$ cat config.mk
export PLATFORM = asap7
export DESIGN_NAME = lifo_rd_stream
export DESIGN_NICKNAME = d
export VERILOG_FILES = /design/src/rtl/lifo_rd_stream.sv
export SDC_FILE = /design/constraint.sdc
export NUM_CORES = 1
export LEC_CHECK = 0
export BUFFER_PORTS_ARGS = -buffer_cell BUFx2_ASAP7_75t_R
export CAP_MARGIN = 30
export CORE_MARGIN = 1
export CORE_UTILIZATION = 30
export CORNER = BC
export DETAILED_ROUTE_END_ITERATION = 10
export GPL_TIMING_DRIVEN = 0
export HOLD_SLACK_MARGIN = 15.0
export PLACE_DENSITY_LB_ADDON = 0.12
export SKIP_CTS_REPAIR_TIMING = 1
export SYNTH_ARGS = -nofsm -noshare
export SYNTH_HDL_FRONTEND = slang
export SYNTH_SLANG_ARGS = --single-unit
$ cat constraint.sdc
# times in ps, capacitances in fF
create_clock -name clk_i -period 250 [get_ports clk_i]
set_input_delay 12.5 -clock clk_i [delete_from_list [all_inputs] [get_ports clk_i]]
set_output_delay 12.5 -clock clk_i [all_outputs]
set_load 1 [all_outputs]
$ cat src/rtl/lifo_rd_stream.sv
// lifo_rd_stream: drains a latched word count from a LIFO read port into a ready/valid stream.
// Drain statistics counter enabled by defining LIFO_RD_STREAM_STAT_EN.
module lifo_rd_stream #(
    parameter int DWIDTH = 16,
    parameter int AWIDTH = 8
) (
    input  logic              clk_i,
    input  logic              srst_i,
    input  logic              drain_i,
    output logic              lifo_rdreq_o,
    input  logic [DWIDTH-1:0] lifo_q_i,
    input  logic              lifo_empty_i,
    input  logic [AWIDTH:0]   lifo_usedw_i,
    output logic [DWIDTH-1:0] data_o,
    output logic              valid_o,
    output logic              last_o,
    input  logic              ready_i,
    output logic              busy_o,
    output logic [15:0]       frames_o
);
    localparam logic [0:0] IDLE  = 1'b0;
    localparam logic [0:0] DRAIN = 1'b1;

    logic [0:0]        state_q, state_d;
    logic [AWIDTH:0]   rem_q, rem_d;
    logic              infl_q, infl_d, infl_last_q, infl_last_d;
    logic [1:0]        cnt_q, cnt_d, cnt_p;
    logic [DWIDTH-1:0] b0_q, b0_d, b1_q, b1_d;
    logic              l0_q, l0_d, l1_q, l1_d;
    logic              pop, rd;
    logic [2:0]        room;

    always_comb begin
        pop  = (cnt_q != 2'd0) && ready_i;
        room = {1'b0, cnt_q} + {2'b0, infl_q} - {2'b0, pop};
        rd   = (state_q == DRAIN) && (rem_q != '0) && !lifo_empty_i && (room < 3'd2);
        state_d = state_q;
        rem_d   = rem_q;
        if (state_q == IDLE && drain_i && lifo_usedw_i != '0) begin
            state_d = DRAIN;
            rem_d   = lifo_usedw_i;
        end
        if (rd)
            rem_d = rem_q - 1'b1;
        if (pop && l0_q)
            state_d = IDLE;
        infl_d      = rd;
        infl_last_d = rd && (rem_q == (AWIDTH+1)'(1));
        // Pop shifts the tail into the head; the returning word lands in the first free slot.
        cnt_p = cnt_q - {1'b0, pop};
        b0_d  = pop ? b1_q : b0_q;
        l0_d  = pop ? l1_q : l0_q;
        b1_d  = b1_q;
        l1_d  = l1_q;
        if (infl_q) begin
            if (cnt_p == 2'd0) begin
                b0_d = lifo_q_i;
                l0_d = infl_last_q;
            end else begin
                b1_d = lifo_q_i;
                l1_d = infl_last_q;
            end
        end
        cnt_d = cnt_p + {1'b0, infl_q};
    end

    always_ff @(posedge clk_i) begin
        if (srst_i) begin
            state_q     <= IDLE;
            rem_q       <= '0;
            infl_q      <= 1'b0;
            infl_last_q <= 1'b0;
            cnt_q       <= 2'd0;
            b0_q        <= '0;
            b1_q        <= '0;
            l0_q        <= 1'b0;
            l1_q        <= 1'b0;
        end else begin
            state_q     <= state_d;
            rem_q       <= rem_d;
            infl_q      <= infl_d;
            infl_last_q <= infl_last_d;
            cnt_q       <= cnt_d;
            b0_q        <= b0_d;
            b1_q        <= b1_d;
            l0_q        <= l0_d;
            l1_q        <= l1_d;
        end
    end

`ifdef LIFO_RD_STREAM_STAT_EN
    logic [15:0] frames_q, frames_d;

    always_comb frames_d = frames_q + {15'd0, pop && l0_q};

    always_ff @(posedge clk_i) begin
        if (srst_i)
            frames_q <= '0;
        else
            frames_q <= frames_d;
    end

    assign frames_o = frames_q;
`else
    assign frames_o = '0;
`endif

    assign lifo_rdreq_o = rd;
    assign data_o       = b0_q;
    assign last_o       = l0_q;
    assign valid_o      = cnt_q != 2'd0;
    assign busy_o       = state_q == DRAIN;
endmodule

## Word level (Yosys, flattened, before mapping)

Index checks and enable logic that the tools add are counted.
Widths: inputs -> output; s select.

- Bitwise logic cells: 2
- Reduce and logical (&&, ||, !) cells: 16
- Add/subtract/negate cells: 5
- Muxes and demuxes: 8
- Equal/unequal tests: 1
- $lt $le $gt $ge: 1

Operators with widths:

| operator | number |
|---|---|
| $mux 16 | 3 |
| $mux 9 | 2 |
| $reduce_bool 9->1 | 2 |
| $eq 9x1->1 const B | 1 |
| $sub 9x1->9 const B | 1 |
| $logic_and 1x1->1 | 8 |
| $reduce_bool 2->1 | 2 |
| $add 2x1->3 | 1 |
| $lt 3x2->1 const B | 1 |
| $mux 1 | 3 |
| $sub 3x1->3 | 1 |
| $add 2x1->2 | 1 |
| $logic_not 2->1 | 1 |
| $not 1->1 | 2 |
| $reduce_and 2->1 | 1 |
| $reduce_or 2->1 | 1 |
| $sub 2x1->2 | 1 |
| $logic_not 1->1 | 1 |

- Flip-flop bits (word level): 48
- Bits of input ports: 30

## Logic depth before layout (Yosys ltp)

Gate-level depths: netlist of run 1.

- Depth in word-level cells: 6
- Gate-level depth with buffers: 7

## Worst setup path before layout of run 1

Ideal clock, no wire load.

- Path type: flip-flop to flip-flop
- Start: register cnt_q[0]
- End: register infl_last_q
- Buffers on the path: 2
- Library setup time: 15.4 ps
- Arrival: 173.2 ps
- Stages on the path, launching flop included: 8
- Path slack: 61.4 ps
- Path through: DFFHQNx1 > OA21x2 > BUFx6f > AO21x2 > AND3x1 > BUFx6f > AND2x4 > AND4x2

- Cells in the longest elaborated chain, start to end: 6
- Elaborated cells between the ends (all ways): 7
- Those cells by class: add/sub (2); order compare (1); reduce/logical (4)

Ends and longest elaborated chain:

| item | RTL line | text |
|---|---|---|
| from (decl) | 27 | `logic [1:0] cnt_q, cnt_d, cnt_p;` |
| from (signal assigned) | 83 | `cnt_q <= cnt_d;` |
| branches (longest 2 deep; another with $add 2x1->3) | - |  |
| $sub 3x1->3 * | 35 | `room = {1'b0, cnt_q} + {2'b0, infl_q} - {2'b0, pop};` |
| $lt 3x2->1 * | 36 | `rd = (state_q == DRAIN) && (rem_q != '0) && !lifo_empty_i && (room < 3'd2);` |
| $logic_and 1x1->1 * | 36 |  |
| named net lifo_rdreq_o | 10 | `output logic lifo_rdreq_o,` |
| $logic_and 1x1->1 * | 48 | `infl_last_d = rd && (rem_q == (AWIDTH+1)'(1));` |
| to (signal assigned) | 82 | `infl_last_q <= infl_last_d;` |
| to (decl) | 26 | `logic infl_q, infl_d, infl_last_q, infl_last_d;` |

Mark *: on every way through the listed nets, which the timed path passes.
A chain may end at the register's enable or synchronous reset.

## Worst setup path in the final report of run 1

- Start: register cnt_q[0]
- End: output lifo_rdreq_o

- Cells in the longest elaborated chain, start to end: 5
- Elaborated cells between the ends (all ways): 6
- Those cells by class: add/sub (2); order compare (1); reduce/logical (3)

Ends and longest elaborated chain:

| item | RTL line |
|---|---|
| branches (longest 2 deep; another with $add 2x1->3) | - |
| $sub 3x1->3 * | 35 |
| $lt 3x2->1 * | 36 |
| $logic_and 1x1->1 * | 36 |
| to (decl) | 10 |

Every way passes the cells marked *.

==> results.txt, run 1 <==
- The repair_antennas step left the layout with diodes totalling 0.
- Port buffering added 48 buffers.
* Routed vias: 3082
* Critical path peak fanout: 8
- VDD IR-drop max: 7.83 mV
* Max-slew violation count: 0
- Synthesis produced 283 cells.
- After the first detailed-routing iteration, the DRC count stood at 40.
- After detailed routing, the average wire length per cell comes to ~1.7 µm.
- The tree is rooted in a BUFx4.
- TritonCTS built the clock tree.
* Clk Latency, worst-skew pair: 45 ps
- STA classifies the critical path endpoint as a primary output.
- Pin count of the biggest net entering global routing: 16
- Setup slack at placement: 43.8 ps
- Antenna-violating nets left: 0
- Number of remaining DRC errors: 0
* CTS H-tree depth: 2
- The share of synthesized area in the top cell type comes to 0.383.
- Derived from the worst setup path, the maximum achievable clock frequency is 4510 MHz.
- From bottom edge to top edge, the die measures 13.0 µm.
- Leaving out fill and tap cells, the most frequent cell in the layout is BUFx2.
- Iteration count of the initial detailed-routing pass: 3
- Total I/O pin count: 66
* Relative slew slack: 0.784
- The tightest hold path in the finished design has a slack of 15.7 ps.
* Arithmetic-cell share of the synthesized area counting full adders, half adders and majority gates: 0
- The worst path meets setup with 28.3 ps of slack.
- Global-route total usage across every layer: 0.0603
* Type of element launching the critical path: flip-flop
* Period Utilization, post-route: 0.887
- Final critical delay including setup and external delays: 222 ps
* Number of rows created at floorplan: 40
- Number of synthesized register bits: 48
* Core ar.: 119 µm²
- The synthesized-area fraction occupied by ao, oa, aoi and oai cells was 0.286.
- The tool flagged a number of max-cap violations equal to 0.
* Layout Skew: about 2.8 ps
* Wire length of the first global-routing pass: about 1300 µm
* Total clock sinks: 48
* Fraction of the yosys area taken by sequential cells: 0.383
* Clock input transition at the sequential cells of the worst setup and hold paths: 22 ps
* CTS Buf Count: 5
- In the final timing run, aggregate negative setup slack is 0 ps.
* Data arrival time of the critical path: 209 ps
- The clock passes through at most 2 buffers.
- Compared with the post-synthesis result, the final layout area differs by 39.7%.
- Power spread over the standard cell area amounts to 13600 nW/µm².
- The floorplan step set the die width to 13.0 µm.
- Worst hold path type: input port to flip-flop
- Detailed placement HPWL: 581 µm
* Area share of xor/xnor cells in the synthesized design: 0.00438
- Cell types occupying the most area after synthesis: DFFHQNx1 (38%), AOI211x1 (8.6%), AND3x1 (8.4%), BUFx2 (6.2%), OA211x2 (5.7%)
* Transition time at the pin with the least slew margin: 69.2 ps
- The average instance in the mapped netlist occupies 0.129 µm².
* Global route total overflow: 0
- For this design the static power due to leakage is around 32 nW.
* Number of global-route vias before repair: about 2700
- After detailed routing, the total wire length is 876 µm.
* Setup repair after global routing missed its margin: false
- The mapped netlist covers 36.6 µm².
- Status: finished clean
* Synthesized-area fraction occupied by and/or/nand/nor cells: 0.220
* Yosys cell types: 30
- The initial utilization of the core area, before any placement, comes to 0.307.
* Total Nets Final: 476
- Data on the critical path is required at its endpoint by 238 ps.
- After synthesis, the largest family of logic cells by area is compound AO/OA/AOI/OAI gates.
- The biggest area contributor in the post-synthesis netlist is DFFHQNx1.
- Overall die area: 170 µm²
- Warning count from the yosys run: 1
- Count of endpoints failing setup in the final report: 0
- Final hold violation count: 0
- Critical path class: flip-flop to primary output
* Average via count per standard cell: between 5 and 6
- Last weighted congestion value of the routability-driven placer: 0.493
* Fraction of final layout cells sized beyond drive strength 1: 0.541
* Most frequent cells in the layout: BUFx2 (172), DFFHQNx1 (48), AND3x1 (35)
## cells by family (layout without fill, tap and decap cells)
logic type,after synthesis,count (layout)
AOI/OAI and AO/OA,83,83
xor gates and xnor gates,1,1
buffers and inverters,61,210
DFF,48,48
other,1,16
and+or+nand+nor,89,89
## power breakdown
| part | switching [W] | internal [W] |
|---|---|---|
| Clock | 0.000105 | 0.000130 |
| Combinational | 0.0000648 | 0.0000788 |
| Sequential | 0.0000103 | 0.000304 |
| Total | 0.000180 | 0.000513 |
## path summary, 6_finish.rpt
| check | cells after the start | start | slack [ps] | end |
|---|---|---|---|---|
| setup reg to reg | 9 | cnt_q[0] | 33 | rem_q[5] |
| hold reg to reg | 2 | infl_last_q | 50 | l1_q |
| setup / recovery | 6 | cnt_q[0] | 28 | lifo_rdreq_o |
| hold / removal | 5 | lifo_q_i[13] | 16 | data_o[13] |
## routing by layer
layer  routed length [µm]  up-vias  track usage
M1                      -     1289            -
M2                    356     1607        0.133
M3                    420      146        0.114
M4                     67       40       0.0293
M5                     33        0       0.0202
M6                      0        0            0
M7                      0        -            0
## sequential cells by signal, indices dropped and copies added (netlist names)
signal	flops
b1_q	16
busy_o	1
cnt_q	2
data_o	16
infl_last_q	1
infl_q	1
l1_q	1
last_o	1
rem_q	9
## cells in the mapped netlist
| cell type | instances |
|---|---|
| OR3x1 | 6 |
| BUFx6f | 2 |
| INVx1 | 26 |
| TIELOx1 | 1 |
| AO32x1 | 2 |
| BUFx2 | 31 |
| AO21x2 | 1 |
| OA211x2 | 18 |
| AND5x1 | 2 |
| AND4x2 | 1 |
| AND3x1 | 35 |
| NAND2x1 | 21 |
| OAI22x1 | 1 |
| AOI211x1 | 18 |
| OR4x1 | 4 |
| AOI22x1 | 2 |
| OR2x2 | 4 |
| AO21x1 | 9 |
| OA31x2 | 1 |
| BUFx3 | 2 |
| DFFHQNx1 | 48 |
| OA21x2 | 20 |
| XNOR2x2 | 1 |
| AND2x4 | 1 |
| AND4x1 | 4 |
| AND2x2 | 10 |
| AO31x2 | 1 |
| NOR2x1 | 1 |
| OAI21x1 | 1 |
| AOI21x1 | 9 |
## layout make-up
class	count	area, µm²
sequential	48	14.0
buffer	35	2.73
tie	16	0.700
tap	80	2.33
clock inverter	1	0.0729
multi-input combinational	173	18.7
inverter	26	1.14
fill	652	67.9
clock buffer	7	1.18
timing repair buffer	141	10.3
## stage by stage
| stage | util | total power, W | area, µm² | instances |
|---|---|---|---|---|
| after global routing | 0.430 | 0.000714 | 51.1 | 527 |
| final | 0.430 | 0.000693 | 51.1 | 527 |
| after detailed placement | 0.362 | 0.000439 | 43.1 | 426 |
| after global placement | 0.362 | 0.000440 | 43.1 | 426 |
| after CTS | 0.373 | 0.000666 | 44.3 | 434 |
| after floorplan | - | 0.000410 | 37.2 | 298 |
## worst max-delay path: stages (launching register included)
cell and delay (ps):
DFFHQNx1 52, OA21x2 23, BUFx6f 15, AO21x2 23, AND3x1 17, BUFx6f 16
BUFx2 15
Note: power is estimated with default switching activity, not from simulation.
==> run 2: changes to the inputs <==
--- a/config.mk
+++ b/config.mk
@@ -10,6 +10,7 @@
 export CORE_MARGIN = 1
 export CORE_UTILIZATION = 30
 export CORNER = BC
+export CTS_CLUSTER_SIZE = 40
 export DETAILED_ROUTE_END_ITERATION = 10
 export GPL_TIMING_DRIVEN = 0
 export HOLD_SLACK_MARGIN = 15.0
==> constraint.sdc (replaced) <==
# times in ps, capacitances in fF
create_clock -name clk_i -period 250 [get_ports clk_i]
set_input_delay 37.5 -clock clk_i [delete_from_list [all_inputs] [get_ports clk_i]]
set_output_delay 37.5 -clock clk_i [all_outputs]
set_load 1 [all_outputs]
==> results.txt, run 2 (synthesized netlist as in run 1, its figures left out) <==
- Most common cell after layout, fill and taps aside: BUFx2
* Total Nets Final: 408
- OpenSTA, run right after detailed placement, puts the worst setup slack at roughly 44 ps.
* Die Y-Extent: 13.0 µm
* Core ar.: 119 µm²
* Critical Path Sink Type: primary output
- Setup total negative slack on the finished layout was measured at 0 ps.
* Sink of the worst hold path: rem_q[2]
- Power spread over the standard cell area amounts to between 10000 and 15000 nW/µm².
* Transition time at the pin with the least slew margin: 68.3 ps
- Wires add up to 814 µm.
- Entering global routing, the biggest net connects 16 pins.
- From synthesis to final layout, the design area changed by 26.3%.
* Antenna-violating nets left: 0
- The worst path in the final design needs a cycle of 242 ps, including I/O delays and setup.
* Length in cells of the worst reg-to-reg path: 6
* Worst hold path type: input port to flip-flop
- The first global-routing pass estimated 1260 µm of wire.
* Relative slew slack: 0.787
* Critical path class: flip-flop to primary output
- Register-to-Register Setup Slack: roughly 38 ps
* CTS H-tree depth: 2
- For the worst setup path, the data arrival time is slightly above 200 ps.
- The most numerous cell type found on the critical path is BUFx6f.
* Layout Skew: 2.56 ps
- Type of element launching the critical path: flip-flop
* Iteration count of the initial detailed-routing pass: 2
- Routed wire per std cell: 1.77 µm
- Hold wc startpoint: lifo_usedw_i[2]
- The tree is rooted in a BUFx4.
- Setup repair after global routing missed its margin: false
* Global-route total usage across every layer: 0.0603
* Number of rows created at floorplan: 40
* Post-route setup slack: 7.81 ps
- Detailed placement HPWL: 581 µm
- Total clock sinks: 48
- At the end of routability-driven placement, the weighted congestion stood at around 0.49.
- The number of antenna diodes in the final layout is 0.
- Across the VDD grid, the largest voltage drop is roughly 8 mV.
* Sequence of cells on the critical path: OA21x2 > BUFx6f > AO21x2 > AND3x1 > BUFx6f > BUFx2
- Number of instances on the worst hold path: 4
- Overall die area: 170 µm²
- Summed over all cells, the static leakage comes to between 20 and 30 nW.
- The run finished with clean final reports.
- Total of buffers placed on input and output ports: 48
* CTS tree: done
- Internal power component: 0.000498 W
- The later pin in the worst-skew pair is clocked with a latency of 45 ps.
- Highest attainable clock frequency: 4130 MHz
- Biggest cell delay along the critical path: 51 ps
- For this run, design rule violations remaining after detail routing come to 0.
* Routed vias: 2760
- In this run the horizontal extent of the chip is 13.0 µm.
- After the first detailed-routing iteration, the DRC count stood at 46.
- Counting the fill cells in the layout gives 643.
- Final hold violation count: 0
- Period Utilization, post-route: 0.969
- For the worst setup path, the data required time is ~210 ps.
- The number of global-route vias before repair was about 2700.
- The tool flagged a number of max-cap violations equal to 0.
- Critical path peak fanout: 8
- CTS Buf Count: 5
- Switching part of the total: 0.259
* Total I/O pin count: between 60 and 70
- Buffer depth of the longest clock path: 2
- For this configuration, the core starts out at a cell density of 0.307.
* Launch instance of the worst register-to-register path: cnt_q[0]
- The library cells used most frequently in the layout, excluding fill and tap cells, are BUFx2 (103), DFFHQNx1 (46), AND3x1 (35).
- The slowest stage of the critical path belongs to the cell DFFHQNx2.
- For this design the total switching power over the nets is 0.000174 W.
- Worst r2r dst: data_o[6]
- Dividing the detail-routed via count by the number of cells gives 6.01.
- Setup violations remaining at the end of the flow were counted as 0.
- The share of total power dissipated in combinational logic is 0.183.
- Share of power burned in the clock network: 0.349
- Power share of the sequential group: 0.468
- Global route total overflow: 0
- After clock tree synthesis, the clock-pin slew on the worst setup and hold paths is 21 ps.
- In the final layout, the share of cells above drive strength 1 is 0.464.
- The total count of max-transition violations in the final report was 0.
run 2: layout make-up:
type                    instances  area [µm²]  area share
clock buffers                   7        1.18      0.0256
multi-input cells             173        18.7       0.404
plain buffers                  35        2.73      0.0590
clock inverters                 1      0.0729     0.00158
flip-flops and latches         48        14.0       0.304
inverters                      26        1.14      0.0246
tie cells                      16       0.700      0.0152
repair buffers                 73        5.34       0.116
well taps                      80        2.33      0.0505
run 2: power by group through the flow:
stage,sequential [W],combinational [W],clock [W]
after floorplan,0.000324,0.0000859,0
after global placement,0.000326,0.000114,0
after detailed placement,0.000325,0.000114,0
after CTS,0.000314,0.000114,0.000238
after global routing,0.000315,0.000130,0.000247
final,0.000314,0.000123,0.000234
run 2: routing by layer:
metal  routed length [µm]  global-route usage
M2                    341               0.133
M3                    370               0.114
M4                     69              0.0293
M5                     33              0.0202
M6                      0                   0
M7                      0                   0
run 2: worst max-delay path by stage:
stage / depth (start not counted) / slack [ps] / start / to
after global routing: 5 / 0.2 / rem_q[1] / lifo_rdreq_o
after floorplan: 7 / 61 / cnt_q[0] / infl_last_q
final: 6 / 8 / cnt_q[0] / lifo_rdreq_o
after CTS: 6 / 3 / cnt_q[0] / lifo_rdreq_o
after detailed placement: 5 / 44 / cnt_q[0] / data_o[12]
after global placement: 5 / 41 / cnt_q[0] / data_o[7]
run 2: through the flow:
stage	instances	power, W	utilization	cell area, µm²	hold WS, ps
6_report	459	0.000671	0.388	46.2	19.1
5_1_grt	459	0.000692	0.388	46.2	17.8
4_1_cts	434	0.000666	0.373	44.3	4.61
3_5_place_dp	426	0.000439	0.362	43.1	46.3
3_3_place_gp	426	0.000440	0.362	43.1	46.3
2_1_floorplan	298	0.000410	-	37.2	40.5
run 2: critical path: cells and delay by family, from the launching register on:
kind | cells | cell delay (ps)
AND/OR/NAND/NOR | 1 | 17
flip-flops | 1 | 51
buffers and inverters | 3 | 45
AO/OA/AOI/OAI | 2 | 44
